## config.mk

```make
export PLATFORM = asap7
export DESIGN_NAME = result_stats_flat
export DESIGN_NICKNAME = d
export VERILOG_FILES = /design/src/rtl/result_pkg.sv /design/src/rtl/result_stats_if.sv /design/src/rtl/result_ring.sv /design/src/rtl/result_stats.sv /design/src/flat_wrapper.sv
export SDC_FILE = /design/constraint.sdc
export NUM_CORES = 1
export LEC_CHECK = 0
export BUFFER_PORTS_ARGS = -buffer_cell BUFx2_ASAP7_75t_R
export CORE_MARGIN = 1.2
export CORE_UTILIZATION = 60
export CORNER = BC
export CTS_BUF_LIST = BUFx8_ASAP7_75t_R BUFx16f_ASAP7_75t_R
export DETAILED_ROUTE_END_ITERATION = 7
export PLACE_DENSITY = 0.81
export SYNTH_ARGS = -nofsm -noshare
export SYNTH_HDL_FRONTEND = slang
export SYNTH_SLANG_ARGS = --single-unit
export TNS_END_PERCENT = 20
```

## constraint.sdc

```tcl
# times in ps, capacitances in fF
create_clock -name i_clk_50m -period 1288 [get_ports i_clk_50m]
set_input_delay 64.4 -clock i_clk_50m [delete_from_list [all_inputs] [get_ports i_clk_50m]]
set_output_delay 64.4 -clock i_clk_50m [all_outputs]
set_load 3 [all_outputs]
```

## src/rtl/result_pkg.sv

```systemverilog
// Purpose: shared types, constants and helpers for the reaction-result statistics block.
// Contents:
//   RESULT_W    - default tick width of one result
//   result_t    - one result, RESULT_W bits wide
//   RESULT_NONE - all-ones value meaning "no result yet"
//   clog2()     - ceiling log2, usable in constant expressions
package result_pkg;

    localparam int unsigned RESULT_W = 28;

    typedef logic [RESULT_W-1:0] result_t;

    localparam result_t RESULT_NONE = '1;

    // Ceiling log2; clog2(1) = 0.
    function automatic int unsigned clog2(input int unsigned value);
        int unsigned r;
        r = 0;
        for (int unsigned i = 0; i < 32; i++) begin
            if ((64'd1 << i) < 64'(value)) begin
                r = i + 1;
            end
        end
        return r;
    endfunction

endpackage

```

## src/rtl/result_stats_if.sv

```systemverilog
// Purpose: bundles the strobe inputs, the history read port and the statistics
// outputs of result_stats.
// Modports:
//   master - producer/consumer side (drives strobes and i_rd_idx, reads statistics)
//   slave  - result_stats side
interface result_stats_if #(
    parameter int unsigned W     = result_pkg::RESULT_W,
    parameter int unsigned DEPTH = 8,
    parameter int unsigned CNT_W = 16
);
    localparam int unsigned AW = result_pkg::clog2(DEPTH);

    logic             i_valid;
    logic [W-1:0]     i_ticks;
    logic             i_false_start;
    logic             i_clear;
    logic [AW-1:0]    i_rd_idx;
    logic [W-1:0]     o_rd_ticks;
    logic [W-1:0]     o_last;
    logic [W-1:0]     o_best;
    logic [W-1:0]     o_worst;
    logic [W-1:0]     o_avg;
    logic             o_avg_valid;
    logic [CNT_W-1:0] o_count;
    logic [CNT_W-1:0] o_false_count;

    modport master (
        output i_valid, i_ticks, i_false_start, i_clear, i_rd_idx,
        input  o_rd_ticks, o_last, o_best, o_worst, o_avg, o_avg_valid,
               o_count, o_false_count
    );

    modport slave (
        input  i_valid, i_ticks, i_false_start, i_clear, i_rd_idx,
        output o_rd_ticks, o_last, o_best, o_worst, o_avg, o_avg_valid,
               o_count, o_false_count
    );

endinterface

```

## src/rtl/result_ring.sv

```systemverilog
// Purpose: DEPTH-entry history ring of accepted results with a running window sum
// and a registered, age-addressed read port.
// Ports:
//   i_clk_50m, i_rst_n - clock, synchronous active-low reset
//   i_clear            - wipe ring, pointer, fill level and sum
//   i_wr, i_data       - write one accepted result
//   i_rd_idx           - age to read (0 = newest)
//   o_rd_ticks         - entry at i_rd_idx, 1-cycle latency, 0 beyond fill level
//   o_sum              - sum of the entries currently in the window
//   o_full             - DEPTH results have been written since reset/clear
module result_ring
    import result_pkg::*;
#(
    parameter int unsigned W     = RESULT_W,
    parameter int unsigned DEPTH = 8
) (
    input  logic                          i_clk_50m,
    input  logic                          i_rst_n,
    input  logic                          i_clear,
    input  logic                          i_wr,
    input  logic [W-1:0]                  i_data,
    input  logic [clog2(DEPTH)-1:0]       i_rd_idx,
    output logic [W-1:0]                  o_rd_ticks,
    output logic [W+clog2(DEPTH)-1:0]     o_sum,
    output logic                          o_full
);

    localparam int unsigned AW = clog2(DEPTH);
    localparam int unsigned SW = W + AW;
    localparam int unsigned FW = AW + 1;

    logic [W-1:0]  mem_q [DEPTH];
    logic [W-1:0]  mem_d [DEPTH];
    logic [AW-1:0] wptr_q, wptr_d;
    logic [FW-1:0] fill_q, fill_d;
    logic [SW-1:0] sum_q, sum_d;
    logic          full_q, full_d;
    logic [W-1:0]  rd_q, rd_d;
    logic [AW-1:0] rd_addr;
    logic [W-1:0]  evicted;

    // Newest entry sits just behind wptr; pointer arithmetic wraps since DEPTH = 2^AW.
    always_comb begin
        rd_addr = wptr_q - AW'(1) - i_rd_idx;
        evicted = full_q ? mem_q[wptr_q] : '0;
    end

    // Next-state: read uses pre-write contents; clear overrides any write.
    always_comb begin
        mem_d  = mem_q;
        wptr_d = wptr_q;
        fill_d = fill_q;
        sum_d  = sum_q;
        full_d = full_q;
        rd_d   = (FW'(i_rd_idx) < fill_q) ? mem_q[rd_addr] : '0;
        if (i_clear) begin
            for (int i = 0; i < int'(DEPTH); i++) begin
                mem_d[i] = '0;
            end
            wptr_d = '0;
            fill_d = '0;
            sum_d  = '0;
            full_d = 1'b0;
            rd_d   = '0;
        end else if (i_wr) begin
            mem_d[wptr_q] = i_data;
            wptr_d        = wptr_q + AW'(1);
            if (!full_q) begin
                fill_d = fill_q + FW'(1);
            end
            full_d = full_q || (fill_q == FW'(DEPTH - 1));
            sum_d  = sum_q + SW'(i_data) - SW'(evicted);
        end
    end

    // State registers.
    always_ff @(posedge i_clk_50m) begin
        if (!i_rst_n) begin
            for (int i = 0; i < int'(DEPTH); i++) begin
                mem_q[i] <= '0;
            end
            wptr_q <= '0;
            fill_q <= '0;
            sum_q  <= '0;
            full_q <= 1'b0;
            rd_q   <= '0;
        end else begin
            mem_q  <= mem_d;
            wptr_q <= wptr_d;
            fill_q <= fill_d;
            sum_q  <= sum_d;
            full_q <= full_d;
            rd_q   <= rd_d;
        end
    end

    assign o_rd_ticks = rd_q;
    assign o_sum      = sum_q;
    assign o_full     = full_q;

endmodule

```

## src/rtl/result_stats.sv

```systemverilog
// Purpose: reaction-result statistics: last/best/worst, windowed average,
// attempt and false-start counters, and a history read port.
// Ports:
//   i_clk_50m - 50 MHz system clock
//   i_rst_n   - synchronous active-low reset
//   sif       - result_stats_if.slave: strobes (i_valid/i_ticks, i_false_start,
//               i_clear), history read (i_rd_idx/o_rd_ticks) and statistics outputs
module result_stats
    import result_pkg::*;
#(
    parameter int unsigned W     = RESULT_W,
    parameter int unsigned DEPTH = 8,
    parameter int unsigned CNT_W = 16
) (
    input  logic           i_clk_50m,
    input  logic           i_rst_n,
    result_stats_if.slave  sif
);

    localparam int unsigned AW = clog2(DEPTH);
    localparam int unsigned SW = W + AW;

    logic             accept;
    logic             false_start;
    logic [SW-1:0]    ring_sum;
    logic             ring_full;

    logic [W-1:0]     last_q, last_d;
    logic [W-1:0]     best_q, best_d;
    logic [W-1:0]     worst_q, worst_d;
    logic [W-1:0]     avg_q, avg_d;
    logic             avg_valid_q, avg_valid_d;
    logic [CNT_W-1:0] cnt_q, cnt_d;
    logic [CNT_W-1:0] fcnt_q, fcnt_d;

    // Strobe arbitration: clear beats false start beats valid.
    assign false_start = !sif.i_clear && sif.i_false_start;
    assign accept      = !sif.i_clear && !sif.i_false_start && sif.i_valid;

    result_ring #(
        .W     (W),
        .DEPTH (DEPTH)
    ) u_ring (
        .i_clk_50m  (i_clk_50m),
        .i_rst_n    (i_rst_n),
        .i_clear    (sif.i_clear),
        .i_wr       (accept),
        .i_data     (sif.i_ticks),
        .i_rd_idx   (sif.i_rd_idx),
        .o_rd_ticks (sif.o_rd_ticks),
        .o_sum      (ring_sum),
        .o_full     (ring_full)
    );

    // Next-state for the scalar statistics.
    always_comb begin
        last_d      = last_q;
        best_d      = best_q;
        worst_d     = worst_q;
        cnt_d       = cnt_q;
        fcnt_d      = fcnt_q;
        // Average trails the ring sum by one register stage.
        avg_d       = ring_full ? W'(ring_sum >> AW) : '0;
        avg_valid_d = ring_full;
        if (sif.i_clear) begin
            last_d      = {W{1'b1}};
            best_d      = {W{1'b1}};
            worst_d     = '0;
            cnt_d       = '0;
            fcnt_d      = '0;
            avg_d       = '0;
            avg_valid_d = 1'b0;
        end else if (false_start) begin
            if (fcnt_q != {CNT_W{1'b1}}) begin
                fcnt_d = fcnt_q + CNT_W'(1);
            end
        end else if (accept) begin
            last_d = sif.i_ticks;
            if (sif.i_ticks < best_q) begin
                best_d = sif.i_ticks;
            end
            if (sif.i_ticks > worst_q) begin
                worst_d = sif.i_ticks;
            end
            if (cnt_q != {CNT_W{1'b1}}) begin
                cnt_d = cnt_q + CNT_W'(1);
            end
        end
    end

    // State registers.
    always_ff @(posedge i_clk_50m) begin
        if (!i_rst_n) begin
            last_q      <= {W{1'b1}};
            best_q      <= {W{1'b1}};
            worst_q     <= '0;
            cnt_q       <= '0;
            fcnt_q      <= '0;
            avg_q       <= '0;
            avg_valid_q <= 1'b0;
        end else begin
            last_q      <= last_d;
            best_q      <= best_d;
            worst_q     <= worst_d;
            cnt_q       <= cnt_d;
            fcnt_q      <= fcnt_d;
            avg_q       <= avg_d;
            avg_valid_q <= avg_valid_d;
        end
    end

    assign sif.o_last        = last_q;
    assign sif.o_best        = best_q;
    assign sif.o_worst       = worst_q;
    assign sif.o_avg         = avg_q;
    assign sif.o_avg_valid   = avg_valid_q;
    assign sif.o_count       = cnt_q;
    assign sif.o_false_count = fcnt_q;

endmodule

```

## src/flat_wrapper.sv

```systemverilog
// flat-port wrapper written by rule: the top's interface ports become plain ports
module result_stats_flat import result_pkg::*;
#(
    parameter int unsigned W     = RESULT_W,
    parameter int unsigned DEPTH = 8,
    parameter int unsigned CNT_W = 16
)
  (i_clk_50m, i_rst_n, sif_i_valid, sif_i_ticks, sif_i_false_start, sif_i_clear, sif_i_rd_idx, sif_o_rd_ticks, sif_o_last, sif_o_best, sif_o_worst, sif_o_avg, sif_o_avg_valid, sif_o_count, sif_o_false_count);
  result_stats_if #(.W(W), .DEPTH(DEPTH), .CNT_W(CNT_W)) sif_i ();
  input  logic i_clk_50m;
  input  logic i_rst_n;
  input wire logic [$bits(sif_i.i_valid)-1:0] sif_i_valid;
  input wire logic [$bits(sif_i.i_ticks)-1:0] sif_i_ticks;
  input wire logic [$bits(sif_i.i_false_start)-1:0] sif_i_false_start;
  input wire logic [$bits(sif_i.i_clear)-1:0] sif_i_clear;
  input wire logic [$bits(sif_i.i_rd_idx)-1:0] sif_i_rd_idx;
  output wire logic [$bits(sif_i.o_rd_ticks)-1:0] sif_o_rd_ticks;
  output wire logic [$bits(sif_i.o_last)-1:0] sif_o_last;
  output wire logic [$bits(sif_i.o_best)-1:0] sif_o_best;
  output wire logic [$bits(sif_i.o_worst)-1:0] sif_o_worst;
  output wire logic [$bits(sif_i.o_avg)-1:0] sif_o_avg;
  output wire logic [$bits(sif_i.o_avg_valid)-1:0] sif_o_avg_valid;
  output wire logic [$bits(sif_i.o_count)-1:0] sif_o_count;
  output wire logic [$bits(sif_i.o_false_count)-1:0] sif_o_false_count;
  assign sif_i.i_valid = sif_i_valid;
  assign sif_i.i_ticks = sif_i_ticks;
  assign sif_i.i_false_start = sif_i_false_start;
  assign sif_i.i_clear = sif_i_clear;
  assign sif_i.i_rd_idx = sif_i_rd_idx;
  assign sif_o_rd_ticks = sif_i.o_rd_ticks;
  assign sif_o_last = sif_i.o_last;
  assign sif_o_best = sif_i.o_best;
  assign sif_o_worst = sif_i.o_worst;
  assign sif_o_avg = sif_i.o_avg;
  assign sif_o_avg_valid = sif_i.o_avg_valid;
  assign sif_o_count = sif_i.o_count;
  assign sif_o_false_count = sif_i.o_false_count;
  result_stats #(.W(W), .DEPTH(DEPTH), .CNT_W(CNT_W)) u_core (.i_clk_50m(i_clk_50m), .i_rst_n(i_rst_n), .sif(sif_i));
endmodule
```

## asap7_excerpts/config.mk

```make
# Excerpt of asap7/config.mk
# A value set with ?= is a default, which the design's own settings replace.
export DONT_USE_CELLS          = *x1p*_ASAP7* *xp*_ASAP7*
export DONT_USE_CELLS          += SDF* ICG*
export IO_PLACER_H             ?= M4
export IO_PLACER_V             ?= M5
export PLACE_DENSITY ?= 0.60
export MIN_ROUTING_LAYER       ?= M2
export MIN_CLK_ROUTING_LAYER   ?= M4
export MAX_ROUTING_LAYER       ?= M7
```

## asap7_excerpts/tech.lef

```lef
# Excerpt of asap7/lef/asap7_tech_1x_201209.lef
LAYER M1
  TYPE ROUTING ;
  DIRECTION VERTICAL ;
  PITCH 0.036 ;
  WIDTH 0.018 ;
END M1
LAYER M2
  TYPE ROUTING ;
  DIRECTION HORIZONTAL ;
  WIDTH 0.018 ;
  PITCH 0.045 0.036 ;
END M2
LAYER M3
  TYPE ROUTING ;
  DIRECTION VERTICAL ;
  PITCH 0.036 ;
  WIDTH 0.018 ;
END M3
LAYER M4
  TYPE ROUTING ;
  DIRECTION HORIZONTAL ;
  PITCH 0.048 ;
  WIDTH 0.024 ;
END M4
LAYER M5
  TYPE ROUTING ;
  DIRECTION VERTICAL ;
  PITCH 0.048 ;
  WIDTH 0.024 ;
END M5
LAYER M6
  TYPE ROUTING ;
  DIRECTION HORIZONTAL ;
  PITCH 0.064 ;
  WIDTH 0.032 ;
END M6
LAYER M7
  TYPE ROUTING ;
  DIRECTION VERTICAL ;
  PITCH 0.064 ;
  WIDTH 0.032 ;
  TYPE ROUTING ;
  DIRECTION VERTICAL ;
END M7
# Excerpt of asap7/lef/asap7sc7p5t_28_R_1x_220121a.lef
SITE asap7sc7p5t
  CLASS CORE ;
  SIZE 0.054 BY 0.270 ;
END asap7sc7p5t
```

## asap7_excerpts/setRC.tcl

```tcl
# Excerpt of asap7/setRC.tcl
# kohm/um and fF/um, for estimates until the routed wires are extracted.
set_layer_rc -layer M2 -resistance 4.62311E-02 -capacitance 1.84542E-01
set_layer_rc -layer M3 -resistance 3.63251E-02 -capacitance 1.53955E-01
set_layer_rc -layer M4 -resistance 2.03083E-02 -capacitance 1.89434E-01
set_layer_rc -layer M5 -resistance 1.93005E-02 -capacitance 1.71593E-01
set_layer_rc -layer M6 -resistance 1.18619E-02 -capacitance 1.76146E-01
set_layer_rc -layer M7 -resistance 1.25311E-02 -capacitance 1.47030E-01
set_wire_rc -signal -resistance 3.23151E-02 -capacitance 1.73323E-01
set_wire_rc -clock -resistance 5.13971E-02 -capacitance 1.44549E-01
```

## asap7_excerpts/cells.lib

```liberty
/* Excerpt of the cell library that the flow read, with its values unchanged. Cells: for some kinds
   of gate, the type with the most instances after synthesis of run 1. It also covers part of the
   worst setup path after layout of run 1. Delay tables are given for some arcs of that path, cut to
   the rows and columns near its slews and loads. Of an arc's conditions, only those that set its
   delay on the path are kept. The other tables are samples, cut to their first index points. All
   files have the units and conditions of the first. Other cells, attributes and tables are omitted.
   */
/* asap7/lib/NLDM/asap7sc7p5t_AO_RVT_FF_nldm_211120.lib.gz */
library (asap7sc7p5t_AO_RVT_FF_nldm_211120) {
  delay_model : table_lookup;
  capacitive_load_unit (1,ff);
  leakage_power_unit : "1pW";
  time_unit : "1ps";
  voltage_unit : "1V";
  nom_temperature : 0;
  nom_voltage : 0.77;
  operating_conditions (PVT_0P77V_0C) {
    process : 1;
    temperature : 0;
    voltage : 0.77;
  }
  lu_table_template (delay_template_7x7_x1) {
    variable_1 : input_net_transition;
    variable_2 : total_output_net_capacitance;
  }
  cell (AO21x1_ASAP7_75t_R) {
    area : 0.08748;
    pin (Y) {
      direction : output;
      function : "(A1 * A2) + (B)";
      timing () {
        related_pin : "B";
        timing_sense : positive_unate;
        timing_type : combinational;
        when : "(!A1 * A2)";
        cell_fall (delay_template_7x7_x1) {
          index_1 ("10, 20, 40");
          index_2 ("1.44, 2.88, 5.76");
          values ( \
            "18.2854, 22.0666, 28.9953", \
            "20.3957, 24.1997, 31.1317", \
            "23.7052, 27.5874, 34.5734" \
          );
        }
      }
    }
    pin (A1) {
      direction : input;
      capacitance : 0.620008;
    }
    pin (A2) {
      direction : input;
      capacitance : 0.634173;
    }
    pin (B) {
      direction : input;
      capacitance : 0.634463;
    }
  }
}
/* asap7/lib/NLDM/asap7sc7p5t_INVBUF_RVT_FF_nldm_220122.lib.gz */
library (asap7sc7p5t_INVBUF_RVT_FF_nldm_211120) {
  lu_table_template (delay_template_7x7_x1) {
    variable_1 : input_net_transition;
    variable_2 : total_output_net_capacitance;
  }
  cell (BUFx2_ASAP7_75t_R) {
    area : 0.0729;
    leakage_power () {
      value : 86.9786;
    }
    pin (Y) {
      direction : output;
      function : "A";
    }
    pin (A) {
      direction : input;
      capacitance : 0.577042;
    }
  }
  cell (INVx1_ASAP7_75t_R) {
    area : 0.04374;
    leakage_power () {
      value : 32.6162;
    }
    pin (Y) {
      direction : output;
      function : "!A";
      timing () {
        related_pin : "A";
        timing_sense : negative_unate;
        timing_type : combinational;
        cell_fall (delay_template_7x7_x1) {
          index_1 ("10, 20");
          index_2 ("0.72, 1.44, 2.88");
          values ( \
            "5.91043, 7.93671, 11.3697", \
            "7.4414, 10.1602, 14.3589" \
          );
        }
      }
    }
    pin (A) {
      direction : input;
      capacitance : 0.683716;
    }
  }
}
/* asap7/lib/NLDM/asap7sc7p5t_OA_RVT_FF_nldm_211120.lib.gz */
library (asap7sc7p5t_OA_RVT_FF_nldm_211120) {
  lu_table_template (delay_template_7x7_x1) {
    variable_1 : input_net_transition;
    variable_2 : total_output_net_capacitance;
  }
  cell (OA211x2_ASAP7_75t_R) {
    area : 0.11664;
    leakage_power () {
      value : 109.87;
    }
    pin (Y) {
      direction : output;
      function : "(A1 * B * C) + (A2 * B * C)";
      timing () {
        related_pin : "B";
        timing_sense : positive_unate;
        timing_type : combinational;
        when : "(A1 * A2 * C)";
        cell_fall (delay_template_7x7_x1) {
          index_1 ("5, 10, 20");
          index_2 ("1.44, 2.88, 5.76");
          values ( \
            "25.5709, 28.4498, 33.0229", \
            "27.1545, 30.0301, 34.6137", \
            "30.2822, 33.1619, 37.7473" \
          );
        }
      }
    }
    pin (A1) {
      direction : input;
      capacitance : 0.541166;
    }
    pin (A2) {
      direction : input;
      capacitance : 0.570419;
    }
    pin (B) {
      direction : input;
      capacitance : 0.437017;
    }
    pin (C) {
      direction : input;
      capacitance : 0.447261;
    }
  }
}
/* asap7/lib/NLDM/asap7sc7p5t_SIMPLE_RVT_FF_nldm_211120.lib.gz */
library (asap7sc7p5t_SIMPLE_RVT_FF_nldm_250407) {
  lu_table_template (delay_template_7x7) {
    variable_1 : input_net_transition;
    variable_2 : total_output_net_capacitance;
  }
  cell (FAx1_ASAP7_75t_R) {
    area : 0.20412;
    pin (CON) {
      direction : output;
      function : "(!A * !B) + (!A * !CI) + (!B * !CI)";
    }
    pin (SN) {
      direction : output;
      function : "(A * B * !CI) + (A * !B * CI) + (!A * B * CI) + (!A * !B * !CI)";
      timing () {
        related_pin : "CI";
        timing_sense : positive_unate;
        timing_type : combinational;
        when : "(!A * B)";
        cell_fall (delay_template_7x7) {
          index_1 ("10, 20");
          index_2 ("2.88, 5.76, 11.52");
          values ( \
            "54.9027, 90.6886, 161.961", \
            "57.9584, 93.8075, 165.103" \
          );
        }
      }
    }
    pin (A) {
      direction : input;
      capacitance : 2.04328;
    }
    pin (B) {
      direction : input;
      capacitance : 2.24198;
    }
    pin (CI) {
      direction : input;
      capacitance : 1.65129;
    }
  }
  cell (NAND2x1_ASAP7_75t_R) {
    area : 0.08748;
    cell_leakage_power : 73.0228;
    leakage_power () {
      value : 73.0228;
    }
    pin (Y) {
      direction : output;
      function : "(!A) + (!B)";
    }
    pin (A) {
      direction : input;
      capacitance : 1.07898;
    }
    pin (B) {
      direction : input;
      capacitance : 1.08055;
    }
  }
}
/* asap7/lib/NLDM/asap7sc7p5t_SEQ_RVT_FF_nldm_220123.lib */
library (asap7sc7p5t_SEQ_RVT_FF_nldm_220123) {
  power_lut_template (passive_power_template_7x1) {
    variable_1 : input_transition_time;
  }
  cell (DFFHQNx1_ASAP7_75t_R) {
    area : 0.2916;
    leakage_power () {
      value : 150.698;
    }
    pin (QN) {
      direction : output;
      function : "IQN";
    }
    pin (CLK) {
      direction : input;
      capacitance : 0.52201;
      internal_power () {
        when : "(!D * !QN)";
        fall_power (passive_power_template_7x1) {
          index_1 ("5, 10");
          values ( \
            "0.729938, 0.724046" \
          );
        }
      }
    }
    pin (D) {
      direction : input;
      capacitance : 0.62135;
    }
    ff (IQN,IQNN) {
      clocked_on : "CLK";
      next_state : "!D";
    }
  }
}
```

* The excerpt's cells in the synthesized netlist of run 1
Cells by type:
- OA211x2 | count 443, area of all instances 51.672 um2
- DFFHQNx1 | count 436, area of all instances 127.138 um2
- NAND2x1 | count 416, area of all instances 36.392 um2
- INVx1 | count 348, area of all instances 15.222 um2
- BUFx2 | count 230, area of all instances 16.767 um2
- AO21x1 | count 212, area of all instances 18.546 um2
- FAx1 | count 29, area of all instances 5.919 um2
- other types (37) | count 821, area of all instances 91.854 um2
- total | count 2935, area of all instances 363.509 um2

* Cell delays on the worst setup path of the routed design of run 1
With extracted wires. A load is pins plus wire; the timer also models wire resistance, so a delay can differ from the table's value at that load.
Start of the path: kind register -> register, launch clock arrival 72.6 ps
Arc by arc:
- DFFHQNx3 | timing arc CLK -> QN, edges rise -> fall, input wire delay 0.0 ps, input transition 16.9 ps, fanout 54, load capacitance 51.44 fF, arc delay 100.4 ps
- INVx2 | timing arc A -> Y, edges fall -> rise, input wire delay 3.2 ps, input transition 109.8 ps, fanout 69, load capacitance 64.52 fF, arc delay 119.1 ps
- OA211x2 | timing arc A2 -> Y, edges rise -> rise, input wire delay 10.9 ps, input transition 218.5 ps, fanout 1, load capacitance 0.72 fF, arc delay 40.6 ps
- INVx1 | timing arc A -> Y, edges rise -> fall, input wire delay 0.0 ps, input transition 13.0 ps, fanout 1, load capacitance 0.50 fF, arc delay 5.7 ps
- OA211x2 | timing arc B -> Y, edges fall -> fall, input wire delay 0.0 ps, input transition 6.0 ps, fanout 1, load capacitance 0.69 fF, arc delay 24.4 ps
- OR3x1 | timing arc B -> Y, edges fall -> fall, input wire delay 0.1 ps, input transition 10.6 ps, fanout 1, load capacitance 2.07 fF, arc delay 24.7 ps
- FAx1 | timing arc CI -> SN, edges fall -> fall, input wire delay 0.3 ps, input transition 18.6 ps, fanout 4, load capacitance 3.73 fF, arc delay 67.2 ps
- OA211x2 | timing arc C -> Y, edges fall -> fall, input wire delay 0.4 ps, input transition 77.8 ps, fanout 1, load capacitance 0.79 fF, arc delay 49.0 ps
- AO21x1 | timing arc B -> Y, edges fall -> fall, input wire delay 0.1 ps, input transition 11.3 ps, fanout 3, load capacitance 2.98 fF, arc delay 22.3 ps
- OR4x1 | timing arc D -> Y, edges fall -> fall, input wire delay 0.6 ps, input transition 19.6 ps, fanout 1, load capacitance 0.83 fF, arc delay 28.1 ps
- OA21x2 | timing arc A2 -> Y, edges fall -> fall, input wire delay 0.1 ps, input transition 10.3 ps, fanout 4, load capacitance 3.71 fF, arc delay 21.7 ps
- OA211x2 | timing arc A1 -> Y, edges fall -> fall, input wire delay 0.8 ps, input transition 14.6 ps, fanout 3, load capacitance 2.97 fF, arc delay 27.3 ps
- OAI21x1 | timing arc A1 -> Y, edges fall -> rise, input wire delay 0.2 ps, input transition 15.1 ps, fanout 3, load capacitance 3.69 fF, arc delay 18.3 ps
- NAND2x1 | timing arc A -> Y, edges rise -> fall, input wire delay 0.3 ps, input transition 27.9 ps, fanout 4, load capacitance 2.64 fF, arc delay 13.3 ps
- AND5x1 | timing arc D -> Y, edges fall -> fall, input wire delay 0.2 ps, input transition 17.3 ps, fanout 1, load capacitance 1.39 fF, arc delay 22.1 ps
- AOI21x1 | timing arc B -> Y, edges fall -> rise, input wire delay 0.1 ps, input transition 11.6 ps, fanout 1, load capacitance 0.74 fF, arc delay 9.5 ps
- AND4x1 | timing arc A -> Y, edges rise -> rise, input wire delay 0.0 ps, input transition 11.0 ps, fanout 1, load capacitance 0.75 fF, arc delay 20.6 ps
End of the path: data arrival time 704.0 ps, required time 1351.4 ps, path slack 647.4 ps

==> summary.md, run 1 <==
| Metric | Value |
|---|---|
| Startpoint types | register |
| Dominant cell type by area after synthesis | DFFHQNx1 |
| Routability cong. | 0.584 |
| Fin Clk Skew | 8.55 ps |
| Root Buffer | BUFx8 |
| Crit Path Class | reg2reg |
| WP data required | 1351 ps |
| VDD IR-drop max | 0.00129 V |
| Crit path max fanout | approximately 70 |
| Pins over their slew limit | 0 |
| Die height | between 20 and 30 um |
| Most common cell in the netlist | OA211x2 |
| Clock-pin transition on the worst setup and hold timing paths | 18 ps |
| Clock Latency Late Sink | 74 ps |
| Detailed-placement wirelength estimate | 5.32 mm |
| Buffers added on ports | approximately 210 |
| Vias in the first global route | ~24000 |
| Cell count after synthesis | 2935 |
| Share of cells above drive strength 1 | 39.6% |
| Gr usage total | 13.5% |
| Wire length per cell | 2.73 um |
| Synth top area cells | DFFHQNx1 35%, OA211x2 14%, NAND2x1 10% |
| Post-CTS sizing | 0 |
| Leakage | roughly 260 nW |
| Final min period | 641 ps |
| # Post-CTS Setup Buffers | 0 |
| Max-slew headroom | 16.9% |
| Dpl cells | 3099 |
| Drt total wl | 8.59 mm |
| Commonest cells in the netlist | 443 x OA211x2, 436 x DFFHQNx1, 416 x NAND2x1 |
| DRC Markers | 0 |
| Placed Area | 367 um2 |
| Total vias in the final route | 26800 |
| Crit. End Element | register |
| Tcrit/Tclk final | between 40% and 50% |
| Slack of the critical path | 647 ps |
| Worst-Margin Slew | 266 ps |
| Initial core utilization | 60.9% |
| Sequential share of the synthesized area | 35.0% |
| Pwr dens | 2810 mW/mm2 |
| Die Footprint | 730 um2 |
| HP Class | in2reg |
| CTS tree | done |
| Vias/cell | 8.53 |
| Number of CTS-inserted buffers | 23 |
| Ys async rst share | 0% |
| Design Area, Final | 377 um2 |
| Site Rows | 90 |
| Final setup fails | 0 |
| Fin. Hold Viols | 0 |
| Core ar. | roughly 600 um2 |
| Htree depth | 1 |
| Post-synth top area share | 35.0% |
| Multi-input gate area | 202 um2 |
| Antenna Violating Nets Remaining | 0 |
| Outcome | finished, final reports clean |
| Synth Flop Type | DFFHQNx1 |
| Final net count | 3011 |
| Post-Synthesis Cell Area | 364 um2 |
| Drt first pass iters | 5 |
| Syn Area/Cell | 0.124 um2 |
| Setup TNS | 0 ps |
| Post-synth cell types | 44 |
| Max_cap viols | 0 |
| Non-filler cells, final | 3139 |
| Unrepaired setup endpoints after global routing | false |
| Fmax | around 1600 MHz |
| Sequential Area | 127 um2 |
| TritonCTS Sinks | between 400 and 500 |
| WP data arrival | 704 ps |
| # hold bufs at CTS | 0 |
| Syn. warnings | 1 |
| Io pins | 209 |
| #FFs+latches synth | 436 |
| Pin count of the biggest net entering global routing | 177 |
| Dpl ws | 657 ps |
| # fillers | 2998 |
| Layout area overhead | 3.63% |
| Die extent in x | about 27 um |
| Syn Nets | 3000 |
| Inserted Diodes | 0 |
| GRT overflow | 0 |
| 1st-iter DRT viols | 728 |
| CTS max path bufs | 3 |
| First-pass GRT wire length | 12.9 mm |
==> worst max-delay path, stage by stage (launching register included) <==
cell,delay (ps)
DFFHQNx3,100
INVx2,119
OA211x2,41
INVx1,6
OA211x2,24
OR3x1,25
FAx1,67
OA211x2,49
AO21x1,22
OR4x1,28
OA21x2,22
OA211x2,27
OAI21x1,18
NAND2x1,13
AND5x1,22
AOI21x1,9
AND4x1,21
==> routing by layer <==
layer  track usage [%]  wire length [um]  up-vias
M1                   -                 -     9886
M6                   0                 4        0
M2                32.2              3010    14700
M4                4.02              1270      214
M7                   0                 0        -
M5                1.91               192        2
M3                27.4              4100     1990
==> path summary, 6_finish.rpt <==
| kind | start | slack, ps | end | cells past startpoint |
|---|---|---|---|---|
| min | sif_i_ticks[0] | 27 | u_core.sif.o_last[0] | 2 |
| min reg2reg | u_core.u_ring.o_sum[30] | 41 | u_core.sif.o_avg[27] | 1 |
| max | u_core.u_ring.wptr_q[0] | 647 | u_core.u_ring.o_sum[28] | 16 |
| max reg2reg | u_core.u_ring.wptr_q[0] | 647 | u_core.u_ring.o_sum[28] | 16 |
==> power by group <==
group | total, mW | internal, mW | switching [mW] | leakage, nW
Sequential | 0.520 | 0.515 | 0.00458 | 69.9
Combinational | 0.185 | 0.0888 | 0.0963 | 181
Clock | 0.354 | 0.171 | 0.183 | 8.16
Total | 1.06 | 0.775 | 0.284 | 259
==> sequential cells by signal, indices dropped and copies added (netlist names) <==
register                  cells
u_core.sif.o_avg             28
u_core.u_ring.o_full          1
u_core.sif.o_false_count     16
u_core.sif.o_worst           28
u_core.u_ring.mem_q         224
u_core.sif.o_count           16
u_core.sif.o_avg_valid        1
u_core.sif.o_best            28
u_core.u_ring.o_rd_ticks     28
u_core.u_ring.wptr_q          3
u_core.u_ring.fill_q          4
u_core.u_ring.o_sum          31
u_core.sif.o_last            28
==> layout make-up <==
class / instances / area share, %
clock buffers: 26 / 2.02
clock inverters: 12 / 0.279
inverters: 350 / 4.08
multi-input cells: 1904 / 53.7
flip-flops and latches: 436 / 33.8
well taps: 180 / 1.39
repair buffers: 231 / 4.79
==> through the flow <==
step	util, %	hold WS, ps	power [mW]
global placement	61.5	42.1	0.718
finish	63.1	26.8	1.06
detailed placement	61.5	41.9	0.720
global route	63.1	26.2	1.08
floorplan	-	39.0	0.698
CTS	63.0	28.4	1.06
==> cell families (layout without fill, tap and decap cells) <==
family                   after synthesis  count (layout)  synth area share (%)
adder cells (fa/ha/maj)               69              69                  3.07
AO/OA/AOI/OAI                        874             874                  27.3
buffers and inverters                595             619                  9.43
XOR/XNOR                              95              95                  4.19
flip-flops                           436             436                  35.0
AND/OR/NAND/NOR                      866             866                  21.0
==> cells in the final DEF, fill, tap and decap left out, types with 4 or more instances in the layout <==
master	synthesis	routed
XOR2x2	51	51
AOI21x1	13	13
AND2x2	150	149
AO221x1	13	13
OA22x2	6	6
AO21x2	20	20
BUFx3	4	16
OR4x1	16	16
NOR2x1	40	40
BUFx16f	0	23
INVx2	1	6
OR3x1	85	85
NAND2x1	416	415
FAx1	29	29
MAJx2	40	40
OAI21x1	21	21
AO22x1	13	13
OR2x2	75	75
AND5x1	5	5
OA211x2	443	443
INVx1	348	350
BUFx2	230	208
AND3x1	67	67
BUFx6f	8	4
OA21x2	64	64
XNOR2x2	44	44
AO21x1	212	212
BUFx8	0	5
AOI211x1	57	57
DFFHQNx1	436	434
(Power assumes the default switching activity.)
==> run 2: changes to the inputs <==
--- a/config.mk
+++ b/config.mk
@@ -7,11 +7,11 @@
 export LEC_CHECK = 0
 export BUFFER_PORTS_ARGS = -buffer_cell BUFx2_ASAP7_75t_R
 export CORE_MARGIN = 1.2
-export CORE_UTILIZATION = 60
+export CORE_UTILIZATION = 55
 export CORNER = BC
 export CTS_BUF_LIST = BUFx8_ASAP7_75t_R BUFx16f_ASAP7_75t_R
 export DETAILED_ROUTE_END_ITERATION = 7
-export PLACE_DENSITY = 0.81
+export PLACE_DENSITY = 0.79
 export SYNTH_ARGS = -nofsm -noshare
 export SYNTH_HDL_FRONTEND = slang
 export SYNTH_SLANG_ARGS = --single-unit
==> constraint.sdc (replaced) <==
# times in ps, capacitances in fF
create_clock -name i_clk_50m -period 540 [get_ports i_clk_50m]
set_input_delay 27 -clock i_clk_50m [delete_from_list [all_inputs] [get_ports i_clk_50m]]
set_output_delay 27 -clock i_clk_50m [all_outputs]
set_load 3 [all_outputs]
==> summary.md, run 2 (synthesis gave the netlist of run 1 again) <==
| Metric | Value |
|---|---|
| Outcome | finished, final reports clean |
| Core ar. | 651 um2 |
| Inserted Diodes | 0 |
| Clock Latency Late Sink | 77 ps |
| Pin count of the biggest net entering global routing | 157 |
| Max_cap viols | 0 |
| M2 WL | 3.06 mm |
| Non-filler cells, final | 3249 |
| DRC Markers | 0 |
| Most common cell after layout, fill and taps aside | OA211x2 |
| Htree depth | 1 |
| Io pins | 209 |
| Share of cells above drive strength 1 | 40.6% |
| Drt total wl | 8.70 mm |
| Crit path max fanout | 57 |
| 1st-iter DRT viols | 726 |
| Pins over their slew limit | 0 |
| M3 routed WL | 4.19 mm |
| CTS max path bufs | 3 |
| Final net count | between 3000 and 4000 |
| Most frequent cells in the layout | 443 x OA211x2, 434 x DFFHQNx1, 415 x NAND2x1 |
| WL M4 | approximately 1.2 mm |
| WP data required | between 600 and 700 ps |
| HP Class | in2reg |
| Die extent in x | 28.1 um |
| Unrepaired setup endpoints after global routing | false |
| Wire length per cell | 2.68 um |
| Worst-Margin Slew | 302 ps |
| Fmax | roughly 1900 MHz |
| Clock-pin transition on the worst setup and hold timing paths | between 15 and 20 ps |
| Startpoint types | register |
| Gr usage total | 12.7% |
| Initial core utilization | ~56% |
| Root Buffer | BUFx8 |
| GRT overflow | 0 |
| Layout area overhead | 5.47% |
| Detailed-placement wirelength estimate | ~5.7 mm |
| VDD IR-drop max | 0.00381 V |
| Die height | 28.1 um |
| # fillers | roughly 3300 |
| Fin Clk Skew | 10.1 ps |
| TritonCTS Sinks | roughly 440 |
| Highest metal used | M5 |
| Number of CTS-inserted buffers | 23 |
| Pwr dens | 6620 mW/mm2 |
| Dpl cells | 3177 |
| Placed Area | 372 um2 |
| Crit. End Element | register |
| Most flop-heavy register | u_core.u_ring.mem_q |
| Total vias in the final route | approximately 27000 |
| Setup TNS | 0 ps |
| # Post-CTS Setup Buffers | 0 |
| Antenna Violating Nets Remaining | 0 |
| Die Footprint | 790 um2 |
| Buffers added on ports | 208 |
| Final setup fails | 0 |
| Max-slew headroom | 5.77% |
| Drt first pass iters | 4 |
| Vias/cell | 8.31 |
| Design Area, Final | ~380 um2 |
| Post-CTS sizing | 0 |
| Crit Path Class | reg2reg |
| First-pass GRT wire length | between 10 and 15 mm |
| Pwr Total | 2.54 mW |
| Final min period | 520 ps |
| Vias in the first global route | 23900 |
| Tcrit/Tclk final | 96.4% |
| Leakage | around 260 nW |
| Site Rows | 94 |
| WP data arrival | just under 600 ps |
| CTS tree | done |
| Number of flip-flops in the largest register | 224 |
| Routability cong. | 0.583 |
| Fin. Hold Viols | 0 |
-- run 2: worst paths after layout --
path	end	cells after the start	slack, ps	startpoint
max	u_core.u_ring.o_sum[30]	16	20	u_core.u_ring.wptr_q[0]
min	u_core.sif.o_last[5]	3	2	sif_i_ticks[5]
max reg2reg	u_core.u_ring.o_sum[30]	16	20	u_core.u_ring.wptr_q[0]
min reg2reg	u_core.sif.o_avg[27]	1	38	u_core.u_ring.o_sum[30]
-- run 2: through the flow --
step	util (%)	hold WS (ps)	worst slack, ps
global route	58.9	1.18	9.22
global placement	57.1	41.8	43.4
detailed placement	57.1	42.4	37.4
floorplan	-	39.0	60.7
CTS	58.9	0.442	40.5
finish	58.9	1.82	19.5
-- run 2: critical path, cell delays in order (launching register included) --
cell and delay, ps:
DFFHQNx3 66, BUFx6f 30, NAND2x1 22, OA211x2 23, INVx1 5, OA211x2 24
OR3x1 30, FAx1 97, MAJx2 37, OA21x2 21, OA21x2 22, OA21x2 18
OA21x2 20, OA21x2 18, XNOR2x2 21, AND3x1 18, OA21x2 16
-- run 2: repair_timing --
item / in CTS / in global routing
hold buffers: 30 / 0
endpoints found under the setup margin: 0 / 0
endpoints found under the hold margin: 136 / 0
-- run 2: cell type report --
type,count,area (um2),area share (%)
clock buffers,24,7.12,1.86
inverters,350,15.4,4.00
clock inverters,18,2.16,0.563
well taps,236,6.88,1.80
repair buffers,281,22.5,5.86
flip-flops and latches,436,127,33.2
multi-input cells,1904,202,52.7
-- run 2: metal layers --
layer  vias to the layer above  GRT usage [%]
M1                        9987              -
M2                       14600           31.0
M3                        2137           26.0
M4                         243           2.74
M5                           0           1.91
M6                           0              0
M7                           -              0
-- run 2: power by group --
part,internal [mW],switching [mW],leakage (nW)
Clock,0.396,0.457,8.24
Sequential,1.23,0.0100,69.9
Combinational,0.213,0.232,186
Total,1.84,0.699,264
==> run 3: changes to the inputs <==
--- a/config.mk
+++ b/config.mk
@@ -6,12 +6,12 @@
 export NUM_CORES = 1
 export LEC_CHECK = 0
 export BUFFER_PORTS_ARGS = -buffer_cell BUFx2_ASAP7_75t_R
-export CORE_MARGIN = 1.2
+export CORE_MARGIN = 2.5
 export CORE_UTILIZATION = 55
 export CORNER = BC
 export CTS_BUF_LIST = BUFx8_ASAP7_75t_R BUFx16f_ASAP7_75t_R
 export DETAILED_ROUTE_END_ITERATION = 7
-export PLACE_DENSITY = 0.79
+export PLACE_DENSITY = 0.78
 export SYNTH_ARGS = -nofsm -noshare
 export SYNTH_HDL_FRONTEND = slang
 export SYNTH_SLANG_ARGS = --single-unit
==> summary.md, run 3 (synthesis gave the netlist of run 1 again) <==
| Metric | Value |
|---|---|
| Crit path max fanout | 74 |
| Share of cells above drive strength 1 | 40.6% |
| Multi-input gate area | just over 200 um2 |
| Crit. End Element | register |
| Die extent in x | 30.7 um |
| CTS tree | done |
| Most flop-heavy register | u_core.u_ring.mem_q |
| M2 WL | approximately 3.2 mm |
| Number of CTS-inserted buffers | 24 |
| Final core occ | 58.9% |
| Outcome | finished with violations |
| Worst R2R Start | u_core.u_ring.wptr_q[0] |
| M3 routed WL | between 4 and 5 mm |
| GRT overflow | 0 |
| TritonCTS Sinks | 436 |
| Fmax | 1790 MHz |
| Max_cap viols | 0 |
| Die height | 30.7 um |
| Worst reg2reg path depth | 15 |
| Placed Area | about 370 um2 |
| Drt first pass iters | 4 |
| Worst setup path endpoint | u_core.u_ring.o_sum[29] |
| Detailed-placement wirelength estimate | 5.96 mm |
| Post-CTS sizing | 0 |
| Number of flip-flops in the largest register | 224 |
| Worst Hold Slack | 4.29 ps |
| Pins over their slew limit | 0 |
| Root Buffer | BUFx8 |
| Crit Path Class | reg2reg |
| Clock Latency Late Sink | 75 ps |
| DRC Markers | 0 |
| Vias/cell | 8.31 |
| Most common cell after layout, fill and taps aside | OA211x2 |
| Leakage | between 200 and 300 nW |
| Site Rows | 94 |
| Fin. Hold Viols | 0 |
| Worst hold path depth | 3 |
| Most frequent cells in the layout | 443 x OA211x2, 434 x DFFHQNx1, 415 x NAND2x1 |
| Inserted Diodes | 0 |
| Io pins | 209 |
| Wire length per cell | approximately 2.7 um |
| Startpoint types | register |
| Slack of the critical path | -20.1 ps |
| Unrepaired setup endpoints after global routing | false |
| Final setup fails | 7 |
| WL M4 | about 1.3 mm |
| Clock-pin transition on the worst setup and hold timing paths | 17 ps |
| Drt total wl | 8.93 mm |
| Die Footprint | 943 um2 |
| HP Class | in2reg |
| Tcrit/Tclk final | 104% |
| Gr usage total | 10.8% |
| Setup TNS | -83.7 ps |
| Worst r2r dst | u_core.u_ring.o_sum[29] |
| Routability cong. | 0.583 |
| Vias in the first global route | 23500 |
| Final net count | ~3100 |
| Initial core utilization | between 50% and 60% |
| Total vias in the final route | approximately 27000 |
| Final min period | 560 ps |
| # fillers | 3312 |
| First-pass GRT wire length | between 10 and 15 mm |
| WP data required | 612 ps |
| Buffers added on ports | 208 |
| Fin Clk Skew | 8.30 ps |
| Worst R2R Setup Slack | -20 ps |
| Worst-Margin Slew | 257 ps |
| WP data arrival | approximately 630 ps |
| Pwr Total | 2.59 mW |
| Pwr dens | a little under 7000 mW/mm2 |
| Core ar. | 651 um2 |
| Htree depth | 1 |
| 1st-iter DRT viols | 707 |
| Pin count of the biggest net entering global routing | 147 |
| CTS max path bufs | 3 |
| CP Launch Point | u_core.u_ring.wptr_q[0] |
| Antenna Violating Nets Remaining | 0 |
| Sequential Area | 127 um2 |
| Layout area overhead | 5.42% |
| Failing checks | setup timing |
| VDD IR-drop max | 0.00345 V |
| Design Area, Final | ~380 um2 |
| Max-slew headroom | 19.7% |
-- run 3: cell types whose count changed in the layout (fill, tap and decap cells not counted), sizes merged --
cell,before,now
CKINVDC,3,0
INV,365,364
BUF,305,310
-- run 3: critical path, cell delays in order (launching register included) --
cell	delay, ps
DFFHQNx3	65
BUFx24	30
NAND2x1	33
OA211x2	24
INVx1	6
OA211x2	25
OR3x1	30
FAx1	76
XNOR2x2	40
OR3x1	25
OR4x1	27
AND4x2	16
OA21x2	23
OR4x1	27
OA211x2	25
OA211x2	25
-- run 3: report_power, final --
group / switching, mW / internal [mW] / total, mW / leakage, nW
Sequential: 0.00984 / 1.23 / 1.24 / 69.9
Clock: 0.453 / 0.447 / 0.900 / 9.04
Combinational: 0.233 / 0.212 / 0.446 / 186
Total: 0.696 / 1.89 / 2.59 / 264
-- run 3: stage by stage --
step                      worst slack, ps  std cells
after CTS                            21.5       3249
after global placement               27.8       3176
after detailed placement             18.4       3177
after floorplan                      60.7       2935
final                               -20.1       3250
after global routing                 4.12       3250
-- run 3: worst min path at each step --
stage / start / end / slack (ps)
after CTS: sif_i_false_start / u_core.sif.o_false_count[1] / 0.1
after floorplan: u_core.u_ring.o_sum[30] / u_core.sif.o_avg[27] / 39
after global routing: sif_i_false_start / u_core.sif.o_false_count[1] / 3
final: sif_i_ticks[0] / u_core.sif.o_last[0] / 4
after detailed placement: u_core.u_ring.o_sum[30] / u_core.sif.o_avg[27] / 42
after global placement: u_core.u_ring.o_sum[30] / u_core.sif.o_avg[27] / 41
-- run 3: timing repair --
| action | in CTS | in global routing |
|---|---|---|
| hold endpoints to repair | 129 | 0 |
| hold buffers | 29 | 0 |
| setup buffers | 0 | 1 |
| setup endpoints to repair | 0 | 1 |
-- run 3: cell type report --
class	instances	share of cell area, %
well taps	236	1.80
inverters	350	4.01
clock buffers	29	2.16
repair buffers	281	5.79
flip-flops and latches	436	33.2
clock inverters	14	0.293
multi-input cells	1904	52.8
-- run 3: metal layers --
| layer | vias to the layer above | GRT usage (%) | part of all wire [%] |
|---|---|---|---|
| M7 | - | 0 | 0.011 |
| M6 | 2 | 0 | 0.011 |
| M5 | 4 | 1.95 | 3.1 |
| M4 | 269 | 3.17 | 14 |
| M3 | 2050 | 21.7 | 47 |
| M2 | 14700 | 25.7 | 35 |
| M1 | 9990 | - | - |
